--- src/rtl/friscv_sv_pkg.sv ---
// Shared types and constants for the FRiscV UART boot loader.
// Latency: n/a (declarations only).
// Backpressure: n/a.
package friscv_sv_pkg;

  localparam int UART_DATA_BITS   = 8;
  localparam int LOADER_HDR_BYTES = 4;

  // Loader sequencing: header, size check, word assembly, write, final states
  typedef enum logic [2:0] {
    HDR,
    CHK,
    DATA,
    WRITE,
    DONE,
    ERR
  } loader_state_t;

  // Serial receiver phases
  typedef enum logic [1:0] {
    RX_IDLE,
    RX_START,
    RX_DATA,
    RX_STOP
  } rx_state_t;

endpackage

--- src/rtl/friscv_uart_rx.sv ---
// 8N1 UART receiver, LSB first, with 2-flop input synchroniser and start-glitch rejection.
// Latency: byte_valid_o pulses one cycle after the mid-stop-bit sample; line is 2 cycles late.
// Backpressure: none; the consumer must take each byte in its single valid cycle.
module friscv_uart_rx
  import friscv_sv_pkg::*;
#(
  parameter int CLKS_PER_BIT = 868
) (
  input  logic       clk,
  input  logic       rst_n,
  input  logic       rx_i,
  output logic       byte_valid_o,
  output logic [7:0] byte_o,
  output logic       frame_err_o
);

  localparam int CNT_W  = $clog2(CLKS_PER_BIT);
  localparam int BIT_W  = $clog2(UART_DATA_BITS);
  localparam int HALF   = CLKS_PER_BIT / 2;

  if (CLKS_PER_BIT < 4) begin : g_bad_cpb
    $error("friscv_uart_rx: CLKS_PER_BIT must be at least 4");
  end

  logic                      sync1_q, sync2_q;
  rx_state_t                 state_q;
  logic [CNT_W-1:0]          cnt_q;
  logic [BIT_W-1:0]          bit_q;
  logic [UART_DATA_BITS-1:0] shift_q;
  logic                      byte_valid_q, frame_err_q;

  // Two-flop synchroniser; only sync2_q is ever used downstream
  always_ff @(posedge clk or negedge rst_n) begin
    if (!rst_n) begin
      sync1_q <= 1'b1;
      sync2_q <= 1'b1;
    end else begin
      sync1_q <= rx_i;
      sync2_q <= sync1_q;
    end
  end

  // Receiver FSM: detect start, confirm at half bit, sample data and stop at bit centres
  always_ff @(posedge clk or negedge rst_n) begin
    if (!rst_n) begin
      state_q      <= RX_IDLE;
      cnt_q        <= '0;
      bit_q        <= '0;
      shift_q      <= '0;
      byte_valid_q <= 1'b0;
      frame_err_q  <= 1'b0;
    end else begin
      byte_valid_q <= 1'b0;
      frame_err_q  <= 1'b0;
      case (state_q)
        RX_IDLE: begin
          cnt_q <= '0;
          if (!sync2_q) state_q <= RX_START;
        end
        RX_START: begin
          if (cnt_q == CNT_W'(HALF - 1)) begin
            cnt_q <= '0;
            bit_q <= '0;
            // A line that is high again at mid-start was only a glitch
            state_q <= sync2_q ? RX_IDLE : RX_DATA;
          end else begin
            cnt_q <= cnt_q + 1'b1;
          end
        end
        RX_DATA: begin
          if (cnt_q == CNT_W'(CLKS_PER_BIT - 1)) begin
            cnt_q   <= '0;
            shift_q <= {sync2_q, shift_q[UART_DATA_BITS-1:1]};
            if (bit_q == BIT_W'(UART_DATA_BITS - 1)) state_q <= RX_STOP;
            else                                      bit_q   <= bit_q + 1'b1;
          end else begin
            cnt_q <= cnt_q + 1'b1;
          end
        end
        RX_STOP: begin
          if (cnt_q == CNT_W'(CLKS_PER_BIT - 1)) begin
            cnt_q        <= '0;
            byte_valid_q <= sync2_q;
            frame_err_q  <= !sync2_q;
            state_q      <= RX_IDLE;
          end else begin
            cnt_q <= cnt_q + 1'b1;
          end
        end
        default: state_q <= RX_IDLE;
      endcase
    end
  end

  assign byte_valid_o = byte_valid_q;
  assign byte_o       = shift_q;
  assign frame_err_o  = frame_err_q;

endmodule

--- src/rtl/friscv_uart_loader.sv ---
// UART boot loader: header word count N then N little-endian words written to IMEM from address 0.
// Latency: IMEM write one cycle after the 4th byte of a word; release one cycle after last write.
// Backpressure: none; bytes arrive at line rate and the one-cycle write never collides with the next byte.
module friscv_uart_loader
  import friscv_sv_pkg::*;
#(
  parameter int ARCH             = 32,
  parameter int IMEM_ADDR_WIDTH  = 12,
  parameter int IMEM_DEPTH_BYTES = 4096,
  parameter int CLKS_PER_BIT     = 868
) (
  input  logic                       clk,
  input  logic                       rst_n,
  input  logic                       uart_rx_in,
  output logic [IMEM_ADDR_WIDTH-1:0] imem_addr_out,
  output logic [ARCH-1:0]            imem_din_out,
  output logic                       imem_we_out,
  output logic                       core_rst_n_out,
  output logic                       load_done_out,
  output logic                       err_out
);

  localparam int MAX_WORDS = IMEM_DEPTH_BYTES / 4;

  if (ARCH != 32) begin : g_bad_arch
    $error("friscv_uart_loader: ARCH must be 32");
  end

  logic       rx_vld;
  logic [7:0] rx_dat;
  logic       rx_ferr;

  friscv_uart_rx #(
    .CLKS_PER_BIT(CLKS_PER_BIT)
  ) u_rx (
    .clk         (clk),
    .rst_n       (rst_n),
    .rx_i        (uart_rx_in),
    .byte_valid_o(rx_vld),
    .byte_o      (rx_dat),
    .frame_err_o (rx_ferr)
  );

  loader_state_t              state_q;
  logic [1:0]                 byte_idx_q;
  logic [31:0]                n_q;
  logic [31:0]                k_q;
  logic [31:0]                k_d;
  logic [ARCH-9:0]            word_q;   // lower three bytes of the word in flight
  logic [IMEM_ADDR_WIDTH-1:0] addr_q;
  logic [ARCH-1:0]            din_q;
  logic                       we_q, done_q, core_rst_n_q, err_q;

  assign k_d = k_q + 32'd1;

  // Loader FSM with registered IMEM write port and status outputs
  always_ff @(posedge clk or negedge rst_n) begin
    if (!rst_n) begin
      state_q      <= HDR;
      byte_idx_q   <= '0;
      n_q          <= '0;
      k_q          <= '0;
      word_q       <= '0;
      addr_q       <= '0;
      din_q        <= '0;
      we_q         <= 1'b0;
      done_q       <= 1'b0;
      core_rst_n_q <= 1'b0;
      err_q        <= 1'b0;
    end else begin
      we_q <= 1'b0;
      case (state_q)
        HDR: begin
          if (rx_ferr) begin
            state_q <= ERR;
            err_q   <= 1'b1;
          end else if (rx_vld) begin
            // Bytes shift in from the top so the first byte ends up as the LSB
            n_q        <= {rx_dat, n_q[31:8]};
            byte_idx_q <= byte_idx_q + 1'b1;
            if (byte_idx_q == 2'(LOADER_HDR_BYTES - 1)) state_q <= CHK;
          end
        end
        CHK: begin
          // Compare against the word capacity so N*4 can never overflow
          if (n_q == 32'd0) begin
            state_q      <= DONE;
            done_q       <= 1'b1;
            core_rst_n_q <= 1'b1;
          end else if (n_q > 32'(MAX_WORDS)) begin
            state_q <= ERR;
            err_q   <= 1'b1;
          end else begin
            state_q    <= DATA;
            k_q        <= '0;
            byte_idx_q <= '0;
          end
        end
        DATA: begin
          if (rx_ferr) begin
            state_q <= ERR;
            err_q   <= 1'b1;
          end else if (rx_vld) begin
            word_q     <= {rx_dat, word_q[ARCH-9:8]};
            byte_idx_q <= byte_idx_q + 1'b1;
            if (byte_idx_q == 2'(LOADER_HDR_BYTES - 1)) begin
              state_q <= WRITE;
              we_q    <= 1'b1;
              addr_q  <= IMEM_ADDR_WIDTH'({k_q, 2'b00});
              din_q   <= {rx_dat, word_q};
            end
          end
        end
        WRITE: begin
          if (rx_ferr) begin
            state_q <= ERR;
            err_q   <= 1'b1;
          end else begin
            k_q <= k_d;
            if (k_d == n_q) begin
              state_q      <= DONE;
              done_q       <= 1'b1;
              core_rst_n_q <= 1'b1;
            end else begin
              state_q <= DATA;
            end
          end
        end
        DONE: state_q <= DONE;
        ERR:  state_q <= ERR;
        default: begin
          state_q <= ERR;
          err_q   <= 1'b1;
        end
      endcase
    end
  end

  assign imem_addr_out  = addr_q;
  assign imem_din_out   = din_q;
  assign imem_we_out    = we_q;
  assign core_rst_n_out = core_rst_n_q;
  assign load_done_out  = done_q;
  assign err_out        = err_q;

endmodule

--- config.mk ---
export PLATFORM = asap7
export DESIGN_NAME = friscv_uart_loader
export DESIGN_NICKNAME = d
export VERILOG_FILES = /design/src/rtl/friscv_sv_pkg.sv /design/src/rtl/friscv_uart_rx.sv /design/src/rtl/friscv_uart_loader.sv
export SDC_FILE = /design/constraint.sdc
export NUM_CORES = 1
export LEC_CHECK = 0
export ABC_CLOCK_PERIOD_IN_PS = 740
export BUFFER_PORTS_ARGS = -buffer_cell BUFx4_ASAP7_75t_R
export CAP_MARGIN = 15
export CORE_MARGIN = 2.5
export CORE_UTILIZATION = 30
export CORNER = WC
export CTS_BUF_LIST = BUFx4_ASAP7_75t_R BUFx8_ASAP7_75t_R
export DETAILED_ROUTE_END_ITERATION = 16
export HOLD_SLACK_MARGIN = 2.0
export PLACE_DENSITY = 0.47
export SLEW_MARGIN = 30
export SYNTH_ARGS = -nofsm -noshare
export SYNTH_HDL_FRONTEND = slang
export SYNTH_SLANG_ARGS = --single-unit
--- constraint.sdc ---
# times in ps, capacitances in fF
create_clock -name clk -period 740 [get_ports clk]
set_clock_uncertainty 15 [all_clocks]
set_input_delay 111 -clock clk [delete_from_list [all_inputs] [get_ports clk]]
set_output_delay 111 -clock clk [all_outputs]
set_load 5 [all_outputs]
==> impl_metrics.csv, run 1 <==
group,metric,value,unit
placement,io_buffer_count,48,
sta,max_freq,1410,MHz
yosys,synth_warnings,1,
yosys,synth_top_cell_by_area,"DFFASRHQNx1",
critical_path,cp.arrival,778,ps
placement,place_congestion,0.547,
power_and_ir_drop,seqPwrFrac,40.2,%
yosys,async_reset_ff_share,100,%
global_route,grt_pass1_vias,7848,
die,die_y,25.9,um
sta,slew_headroom,36.4,%
yosys,synth_area,131,um^2
yosys,synth_most_common_cell,"DFFASRHQNx1",
global_route,grt_max_degree,62,
run,drv_cap,0,
power_and_ir_drop,power_density,1850,nW/um^2
yosys,ys_top_cells_by_count,"165 x DFFASRHQNx1, 99 x INVx1, 77 x NAND2x1",
sta,setup_viol,0,
finish,layout-drive-gt1-share,25.6,%
sta,fin_crit,707,ps
status,status,"completed",
yosys,ys.flop_type,"DFFASRHQNx1",
power_and_ir_drop,p_comb_share,4.5,%
critical_path,cp_num_buf_inv,0,
power_and_ir_drop,p_leak,1890,nW
clocking,cts_buffer_depth,2,
global_route,grt_first_pass_wirelength,4460,um
detailed_routing,top_layer,"M5",
power_and_ir_drop,clkPwrFrac,55.3,%
finish,post-route-util,35.6,%
critical_path,worstPathRequired,811,ps
sta,whs,28.8,ps
yosys,ys_ff_latch,165,
clocking,clk_pin_slew,29,ps
finish,fill_cells,2083,
die,core_area,428,um^2
sta,rsz0062_at_grt,"false",
detailed_routing,dr_wl_m3,1450,um
power_and_ir_drop,vdd_ir_drop_max,1.07,mV
clocking,cts_tree,"built",
power_and_ir_drop,switching_power,0.0000909,W
critical_path,crit_top_cell,"OR5x1",
die,num_rows,76,
clocking,cts-buffers-inserted,17,
detailed_routing,drc,0,
yosys,yosysUniqueCellTypes,40,
finish,register_area,62.5,um^2
yosys,yosysSeqAreaShare,47.7,%
yosys,avgSynthCellArea,0.148,um^2
detailed_routing,num_vias,8733,
placement,dp_hpwl,2090,um
global_route,overflow,0,
power_and_ir_drop,p_sw_share,32.3,%
detailed_routing,wl_m2,1210,um
critical_path,cp-start-kind,"flop",
yosys,synth.top_cell.area_share,47.7,%
sta,tns,0,ps
critical_path,path_class,"reg -> reg",
critical_path,worstPathMaxFanout,8,
critical_path,crit_path_end_kind,"flop",
sta,setup_slack,32.5,ps
die,die_w,25.9,um
power_and_ir_drop,p_int,0.000189,W
detailed_routing,drt_iter0_drc,223,
die,die_area,671,um^2
yosys,synth.area.top_cells,"DFFASRHQNx1 48%, AOI21x1 5.7%, NAND2x1 5.1%, OA21x2 4.9%, AND3x1 4.8%",
clocking,cts-root-buf,"BUFx4",
yosys,synthCells,885,
finish,multi_input_area,58.7,um^2
critical_path,cp_slowest_stage_delay,115,ps
sta,hold_violations,0,
clocking,clk_latency,122,ps
finish,nNetsFinal,1103,
detailed_routing,wire_per_inst,2.29,um
finish,diodes,0,
clocking,htreeDepth,4,
placement,dp_slack,38.3,ps
die,pin_count,51,
sta,fin_crit_sh,95.6,%
detailed_routing,drtAntennaViolNets,0,
min_path,min_path_type,"in -> async",
detailed_routing,dr.pass1.iters,4,
detailed_routing,viasPerCell,6.90,
clocking,cts_setup_buffers,0,
sta,final_max_slew_viol_count,0,
critical_path,critical-path-top-delay-family,"simple AND/OR/NAND/NOR gates",
critical_path,path_cells,"OR5x1 > OR3x2 > OR3x1 > XNOR2x2 > OR5x1 > OR4x1 > OR5x1 > NAND3x1",
clocking,cts.sinks,165,
finish,area_growth,16.1,%
global_route,track_usage,5.20,%
critical_path,cp_slowest_cell,"DFFASRHQNx1",
detailed_routing,wl_m4,155,um
die,initial_core_util,30.6,%
sta,worst_pin_slew,203,ps
detailed_routing,wl,2890,um
## sequential cells by signal, summed over array words and instances, names as in the netlist
| register | count |
|---|---|
| byte_idx_q | 2 |
| imem_we_out | 1 |
| u_rx.byte_o | 8 |
| k_q | 32 |
| word_q | 24 |
| err_out | 1 |
| n_q | 32 |
| imem_din_out | 32 |
| u_rx.cnt_q | 10 |
| u_rx.byte_valid_o | 1 |
| u_rx.state_q | 2 |
| u_rx.sync1_q | 1 |
| state_q | 3 |
| u_rx.sync2_q | 1 |
| imem_addr_out | 10 |
| u_rx.bit_q | 3 |
| u_rx.frame_err_o | 1 |
| core_rst_n_out | 1 |
## metrics by stage
stage                     cell area [um^2]  instances  total power (W)
after global routing                   152       1265         0.000293
after detailed placement               147       1229         0.000129
after floorplan                        138       1050         0.000123
after global placement                 146       1226         0.000127
final                                  152       1265         0.000281
after CTS                              152       1263         0.000285
## layout by cell type, fill, tap and decap left out, drive strengths merged, types with 2 or more instances in the layout
master       n
AOI21       64
OAI22        3
AO31         3
AO221        2
OR4         20
OA31         2
OAI21       26
AO211        2
CKINVDC      3
XNOR2       25
AO32        19
XOR2        14
OR2         14
TIELO        2
BUF        121
AND2        25
NAND2       77
NAND3        6
INV        108
OA211        5
NOR3         4
DFFASRHQN  165
NOR2        10
TIEHI      165
AOI221       2
AND3        72
OA21        63
AND4        13
OR3         31
AO21        28
OR5         15
## worst min-delay path, stage by stage
cell   delay [ps]
BUFx2          19
BUFx2          23
BUFx8          52
## per-layer routing
layer  track usage, %  vias up
M7                  0        -
M4               1.20       49
M3               10.4      328
M6                  0        0
M5               1.40        0
M2               12.3     5093
M1                  -     3263
## worst paths after layout
path	from	end	slack (ps)	depth (start not counted)
setup / recovery	k_q[8]$_DFFE_PN0P_	core_rst_n_out$_DFFE_PN0P_	33	8
hold reg to reg	u_rx.sync1_q$_DFF_PN1_	u_rx.sync2_q$_DFF_PN1_	53	1
min in group clk	uart_rx_in	u_rx.sync1_q$_DFF_PN1_	36	3
setup reg to reg	k_q[8]$_DFFE_PN0P_	core_rst_n_out$_DFFE_PN0P_	33	8
hold / removal	rst_n	k_q[22]$_DFFE_PN0P_	29	3
max in group asynchronous	rst_n	imem_addr_out[7]$_DFFE_PN0P_	386	7
## cell families after synthesis
| logic type | synth area share [%] |
|---|---|
| other | 0.0667 |
| xor gates and xnor gates | 4.82 |
| AOI/OAI and AO/OA | 19.3 |
| buffers and inverters | 7.45 |
| DFF | 47.7 |
| and+or+nand+nor | 20.6 |
## power by group through the flow
stage / Combinational [W] / Clock, W / Sequential, W
floorplan: 0.00000639 / 0 / 0.000116
global placement: 0.0000111 / 0 / 0.000116
detailed placement: 0.0000123 / 0 / 0.000116
CTS: 0.0000124 / 0.000159 / 0.000113
global route: 0.0000137 / 0.000167 / 0.000113
finish: 0.0000126 / 0.000156 / 0.000113
## final cells by class
| type | instances | area share (%) |
|---|---|---|
| timing repair buffer | 101 | 6.43 |
| clock inverter | 12 | 1.17 |
| clock buffer | 20 | 2.16 |
| sequential | 165 | 41.1 |
| inverter | 99 | 2.85 |
| tap | 152 | 2.91 |
| multi-input combinational | 549 | 38.6 |
| tie | 167 | 4.80 |
## timing repair
item | in CTS | in global routing
resized for setup | 0 | 0
endpoints found under the hold margin | 58 | 7
hold buffers | 2 | 2
Power figures use the tool's default switching activity.
==> inputs of run 2 (changes only) <==
--- a/config.mk
+++ b/config.mk
@@ -5,6 +5,7 @@
 export SDC_FILE = /design/constraint.sdc
 export NUM_CORES = 1
 export LEC_CHECK = 0
+export ABC_AREA = 1
 export ABC_CLOCK_PERIOD_IN_PS = 740
 export BUFFER_PORTS_ARGS = -buffer_cell BUFx4_ASAP7_75t_R
 export CAP_MARGIN = 15
==> impl_metrics.csv, run 2 <==
group,metric,value,unit
detailed_routing,viasPerCell,6.25,
power_and_ir_drop,p_sw_share,33.8,%
yosys,synth.area.top_cells,"DFFASRHQNx1 46%, NOR2x1 11%, AO21x1 7.1%, NAND2x1 6.3%, INVx1 5.6%",
critical_path,cp.arrival,725,ps
sta,fin_crit_sh,90.7,%
sta,fin_crit,671,ps
detailed_routing,dr.pass1.iters,4,
yosys,synth_area,137,um^2
critical_path,critical-path-top-delay-family,"simple AND/OR/NAND/NOR gates",
sta,worst_pin_slew,206,ps
yosys,synth_most_common_cell,"INVx1",
detailed_routing,wl_m2,1210,um
sta,slew_headroom,35.8,%
finish,area_growth,15.6,%
clocking,cts-buffers-inserted,17,
die,die_w,26.4,um
yosys,ys_ff_latch,165,
critical_path,path_class,"reg -> reg",
clocking,cts_setup_buffers,0,
power_and_ir_drop,switching_power,0.0000963,W
critical_path,cp_slowest_cell,"DFFASRHQNx1",
yosys,ys_top_cells_by_count,"177 x INVx1, 172 x NOR2x1, 165 x DFFASRHQNx1",
critical_path,crit_path_end_kind,"flop",
clocking,cts-root-buf,"BUFx8",
yosys,avgSynthCellArea,0.135,um^2
sta,setup_viol,0,
detailed_routing,drt_iter0_drc,133,
power_and_ir_drop,clkPwrFrac,56.0,%
detailed_routing,wl_m4,131,um
detailed_routing,wl,2850,um
die,num_rows,78,
detailed_routing,drc,0,
run,drv_cap,0,
finish,layout-drive-gt1-share,14.8,%
placement,io_buffer_count,48,
die,core_area,449,um^2
clocking,htreeDepth,4,
power_and_ir_drop,p_comb_share,4.3,%
clocking,cts.sinks,165,
finish,final_cell_mix,"175 x INVx1, 172 x NOR2x1, 165 x DFFASRHQNx1, 165 x TIEHIx1, 112 x AO21x1",
critical_path,cp_num_buf_inv,2,
global_route,grt_max_degree,80,
detailed_routing,drtAntennaViolNets,0,
global_route,grt_first_pass_wirelength,4480,um
die,die_area,696,um^2
detailed_routing,num_vias,8709,
power_and_ir_drop,seqPwrFrac,39.7,%
global_route,overflow,0,
global_route,grt_pass1_vias,7991,
placement,dp_hpwl,2130,um
power_and_ir_drop,p_leak,1820,nW
yosys,async_reset_ff_share,100,%
die,initial_core_util,30.5,%
yosys,synth.top_cell.area_share,45.6,%
sta,tns,0,ps
finish,diodes,0,
status,status,"completed",
detailed_routing,wire_per_inst,2.04,um
detailed_routing,dr_wl_m3,1420,um
power_and_ir_drop,p_int,0.000187,W
finish,layout_commonest_cell,"INVx1",
placement,place_congestion,0.546,
yosys,synth_top_cell_by_area,"DFFASRHQNx1",
finish,nNetsFinal,1227,
yosys,ys.flop_type,"DFFASRHQNx1",
clocking,clk_pin_slew,28,ps
die,die_y,26.4,um
critical_path,cp_slowest_stage_delay,129,ps
clocking,cts_tree,"built",
critical_path,worstPathMaxFanout,9,
power_and_ir_drop,vdd_ir_drop_max,1.19,mV
sta,max_freq,1490,MHz
finish,fill_cells,2231,
critical_path,path_cells,"NOR2x2 > NAND2x2 > NOR2x2 > NAND2x2 > INVx1 > NAND2x1 > NAND2x1 > XOR2x2 > NOR2x2 > NAND2x2 > NOR3x2 > INVx2 > OAI21x1 > NAND2x2",
critical_path,cp-start-kind,"flop",
global_route,track_usage,5.09,%
critical_path,worstPathRequired,794,ps
critical_path,crit_top_cell,"NAND2x2",
min_path,min_path_type,"in -> async",
clocking,cts_buffer_depth,2,
yosys,yosysSeqAreaShare,45.6,%
die,pin_count,51,
clocking,clk_latency,100,ps
finish,post-route-util,35.3,%
detailed_routing,top_layer,"M5",
yosys,synthCells,1013,
sta,rsz0062_at_grt,"false",
yosys,yosysUniqueCellTypes,35,
yosys,synth_warnings,1,
sta,hold_violations,0,
sta,final_max_slew_viol_count,0,
power_and_ir_drop,power_density,1800,nW/um^2
[run 2: worst paths after layout]
kind / startpoint / endpoint / slack, ps / depth (start not counted)
setup / recovery: k_q[1]$_DFFE_PN0P_ / state_q[1]$_DFFE_PN0P_ / 69 / 14
hold / removal: rst_n / u_rx.state_q[1]$_DFFE_PN0P_ / 27 / 2
setup reg to reg: k_q[1]$_DFFE_PN0P_ / state_q[1]$_DFFE_PN0P_ / 69 / 14
hold reg to reg: u_rx.sync1_q$_DFF_PN1_ / u_rx.sync2_q$_DFF_PN1_ / 53 / 1
max in group asynchronous: rst_n / imem_din_out[4]$_DFFE_PN0P_ / 439 / 5
min in group clk: uart_rx_in / u_rx.sync1_q$_DFF_PN1_ / 33 / 2
[run 2: cell families (layout without fill, tap and decap cells)]
kind of cell	count (synthesis)	in the layout	synth area share, %
flops	165	165	45.6
simple gates	384	384	26.8
buf+inv	221	280	8.32
other cells	2	167	0.0638
xor+xnor	16	16	1.89
compound gates	225	225	17.3
[run 2: metrics by stage]
stage	instance area, um^2	total power, W	hold slack [ps]	std cells	setup WS [ps]
2_1_floorplan	144	0.000123	52.2	1178	138
3_3_place_gp	151	0.000127	53.5	1351	76.1
3_5_place_dp	152	0.000128	53.2	1355	69.2
4_1_cts	157	0.000289	2.51	1388	64.5
5_1_grt	159	0.000298	20.0	1393	40.0
6_report	159	0.000285	27.3	1393	68.6
[run 2: worst reg2reg max path: stages, from the launching register on]
cell and delay [ps]:
DFFASRHQNx1 129, NOR2x2 63, NAND2x2 56, NOR2x2 45, NAND2x2 56, INVx1 41
NAND2x1 26, NAND2x1 28, XOR2x2 60, NOR2x2 18, NAND2x2 23, NOR3x2 28
INVx2 17, OAI21x1 20, NAND2x2 18
[run 2: area by class of cell]
type / instances / area, um^2 / area share, %
tie cells: 167 / 7.30 / 4.61
flip-flops and latches: 165 / 62.5 / 39.5
multi-input cells: 625 / 63.0 / 39.8
well taps: 156 / 4.55 / 2.87
clock buffers: 18 / 3.08 / 1.94
repair buffers: 68 / 7.73 / 4.87
clock inverters: 14 / 2.29 / 1.44
inverters: 180 / 7.99 / 5.04
[run 2: power by group through the flow]
| stage | combinational [W] | sequential [W] | clock (W) |
|---|---|---|---|
| final | 0.0000124 | 0.000113 | 0.000160 |
| after global routing | 0.0000135 | 0.000113 | 0.000171 |
| after CTS | 0.0000114 | 0.000113 | 0.000164 |
| after detailed placement | 0.0000113 | 0.000116 | 0 |
| after global placement | 0.0000110 | 0.000116 | 0 |
| after floorplan | 0.00000633 | 0.000116 | 0 |
[run 2: layer usage]
layer	up-vias	GRT usage [%]
M7	-	0
M3	236	10.1
M4	55	1.48
M5	0	1.82
M2	4995	11.4
M1	3423	-
M6	0	0
[run 2: repair_timing]
| item | in CTS | in global routing |
|---|---|---|
| endpoints found under the hold margin | 1 | 7 |
| hold buffers | 1 | 1 |
| resized for setup | 0 | 0 |
==> inputs of run 3 (changes only) <==
--- a/config.mk
+++ b/config.mk
@@ -10,12 +10,12 @@
 export BUFFER_PORTS_ARGS = -buffer_cell BUFx4_ASAP7_75t_R
 export CAP_MARGIN = 15
 export CORE_MARGIN = 2.5
-export CORE_UTILIZATION = 30
+export CORE_UTILIZATION = 63
 export CORNER = WC
 export CTS_BUF_LIST = BUFx4_ASAP7_75t_R BUFx8_ASAP7_75t_R
 export DETAILED_ROUTE_END_ITERATION = 16
 export HOLD_SLACK_MARGIN = 2.0
-export PLACE_DENSITY = 0.47
+export PLACE_DENSITY = 0.84
 export SLEW_MARGIN = 30
 export SYNTH_ARGS = -nofsm -noshare
 export SYNTH_HDL_FRONTEND = slang
==> impl_metrics.csv, run 3 (same netlist as run 2, synthesis figures left out) <==
group,metric,value,unit
min_path,hold_start,"uart_rx_in",
power_and_ir_drop,switching_power,0.000100,W
global_route,overflow,0,
sta,fin_crit,678,ps
critical_path,worstPathMaxFanout,9,
placement,dp_cells,1302,
clocking,cts_buffer_depth,2,
finish,diodes,0,
critical_path,reg2reg_slack,62,ps
clocking,clk_pin_slew,30,ps
finish,nNetsFinal,1223,
power_and_ir_drop,p_comb_share,4.3,%
die,pin_count,51,
global_route,grt_pass1_vias,8278,
power_and_ir_drop,p_leak,1800,nW
clocking,htreeDepth,4,
sta,tns,0,ps
critical_path,worstPathRequired,812,ps
critical_path,crit_path_end_kind,"flop",
global_route,grt_use_m3,16.7,%
finish,final_cell_mix,"175 x INVx1, 172 x NOR2x1, 165 x DFFASRHQNx1, 165 x TIEHIx1, 112 x AO21x1",
placement,dp_slack,74.2,ps
power_and_ir_drop,p_int,0.000187,W
detailed_routing,drt_iter0_drc,218,
critical_path,rr_startpoint,"k_q[1]$_DFFE_PN0P_",
detailed_routing,viasPerCell,6.74,
finish,layout-drive-gt1-share,14.5,%
sta,setup_slack,62.3,ps
run,drv_cap,0,
detailed_routing,num_vias,9027,
power_and_ir_drop,p_sw_share,34.7,%
detailed_routing,dr.pass1.iters,4,
sta,fin_crit_sh,91.6,%
critical_path,cp-start-kind,"flop",
sta,rsz0062_at_grt,"false",
detailed_routing,wl,2530,um
global_route,top_usage_layer,"M2",
finish,final_cells,1339,
placement,dp_hpwl,1920,um
die,core_area,210,um^2
die,die_area,390,um^2
clocking,clk_latency,119,ps
finish,layout_commonest_cell,"INVx1",
power_and_ir_drop,seqPwrFrac,39.1,%
sta,max_freq,1480,MHz
global_route,use_m2,18.3,%
finish,area_growth,14.9,%
power_and_ir_drop,clkPwrFrac,56.6,%
power_and_ir_drop,power_density,1840,nW/um^2
clocking,cts.sinks,165,
min_path,min_path_type,"in -> reg",
critical_path,crit_path_start,"k_q[1]$_DFFE_PN0P_",
clocking,cts-root-buf,"BUFx4",
die,die_w,19.8,um
sta,worst_pin_slew,215,ps
placement,io_buffer_count,48,
clocking,cts_tree,"built",
detailed_routing,drtAntennaViolNets,0,
die,die_y,19.8,um
clocking,cts-buffers-inserted,17,
min_path,hold_depth,2,
detailed_routing,drc,0,
global_route,grt_max_degree,115,
global_route,track_usage,7.94,%
detailed_routing,wire_per_inst,1.89,um
die,num_rows,53,
global_route,grt_use_m4,2.17,%
sta,final_max_slew_viol_count,0,
critical_path,cp.arrival,749,ps
die,initial_core_util,65.2,%
status,status,"completed",
critical_path,reg2regPathDepth,14,
min_path,whs_endpoint,"u_rx.sync1_q$_DFF_PN1_",
finish,post-route-util,74.9,%
sta,slew_headroom,32.8,%
placement,place_congestion,0.573,
critical_path,r2r-end,"state_q[1]$_DFFE_PN0P_",
sta,hold_violations,0,
global_route,grt_first_pass_wirelength,4100,um
sta,setup_viol,0,
critical_path,path_class,"reg -> reg",
power_and_ir_drop,vdd_ir_drop_max,1.21,mV
## run 3: changes by cell type in the layout (fill, tap and decap cells not counted), moves of 2 or more
cell        previous run  this run
CKINVDCx8              0         2
BUFx24                 0         2
INVx3                  5         0
INVx4                  0         2
CKINVDCx10             0         2
BUFx6f                 5         3
BUFx16f                2         0
## run 3: how the worst max path moves through the flow
stage | slack (ps) | to | cells past startpoint
floorplan | 138 | state_q[1]$_DFFE_PN0P_ | 14
global placement | 88 | state_q[1]$_DFFE_PN0P_ | 14
detailed placement | 74 | state_q[1]$_DFFE_PN0P_ | 14
CTS | 67 | state_q[1]$_DFFE_PN0P_ | 14
global route | 39 | state_q[1]$_DFFE_PN0P_ | 14
finish | 62 | state_q[1]$_DFFE_PN0P_ | 14
## run 3: worst max-delay path, cell delays in order (launching register included)
cell         delay (ps)
DFFASRHQNx1         129
NOR2x2               61
NAND2x2              55
NOR2x2               44
NAND2x2              55
INVx1                41
NAND2x1              28
NAND2x1              25
XOR2x2               58
NOR2x2               18
NAND2x2              24
NOR3x2               29
INVx2                17
OAI21x1              20
NAND2x2              18
## run 3: layout make-up
| cell class | instances | area, um^2 |
|---|---|---|
| flip-flops and latches | 165 | 62.5 |
| fillers | 1030 | 52.7 |
| multi-input cells | 625 | 63.0 |
| clock buffers | 17 | 2.90 |
| clock inverters | 15 | 3.41 |
| inverters | 180 | 7.99 |
| tie cells | 167 | 7.30 |
| well taps | 106 | 3.09 |
| repair buffers | 64 | 7.20 |
## run 3: repair_timing
action                    in CTS  in global routing
gates resized for setup        0                  0
hold endpoints to repair       1                 21
hold buffers                   1                  2
setup buffers                  0                  0
## run 3: stage by stage
step,hold slack (ps),total power [W],area (um^2)
after floorplan,52.2,0.000123,144
after global placement,52.7,0.000127,150
after detailed placement,54.1,0.000127,150
after CTS,8.70,0.000290,156
after global routing,3.36,0.000298,157
final,12.6,0.000289,157
## run 3: per-layer routing
metal	wire length [um]	share of wire (%)
M7	0	0
M6	0	0
M5	38	1.5
M4	251	9.9
M3	1320	52
M2	928	37
## run 3: power by group through the flow
| stage | Combinational (W) | Clock, W | Sequential (W) |
|---|---|---|---|
| finish | 0.0000124 | 0.000164 | 0.000113 |
| global route | 0.0000134 | 0.000172 | 0.000113 |
| CTS | 0.0000108 | 0.000166 | 0.000113 |
| detailed placement | 0.0000107 | 0 | 0.000116 |
| global placement | 0.0000106 | 0 | 0.000116 |
| floorplan | 0.00000633 | 0 | 0.000116 |
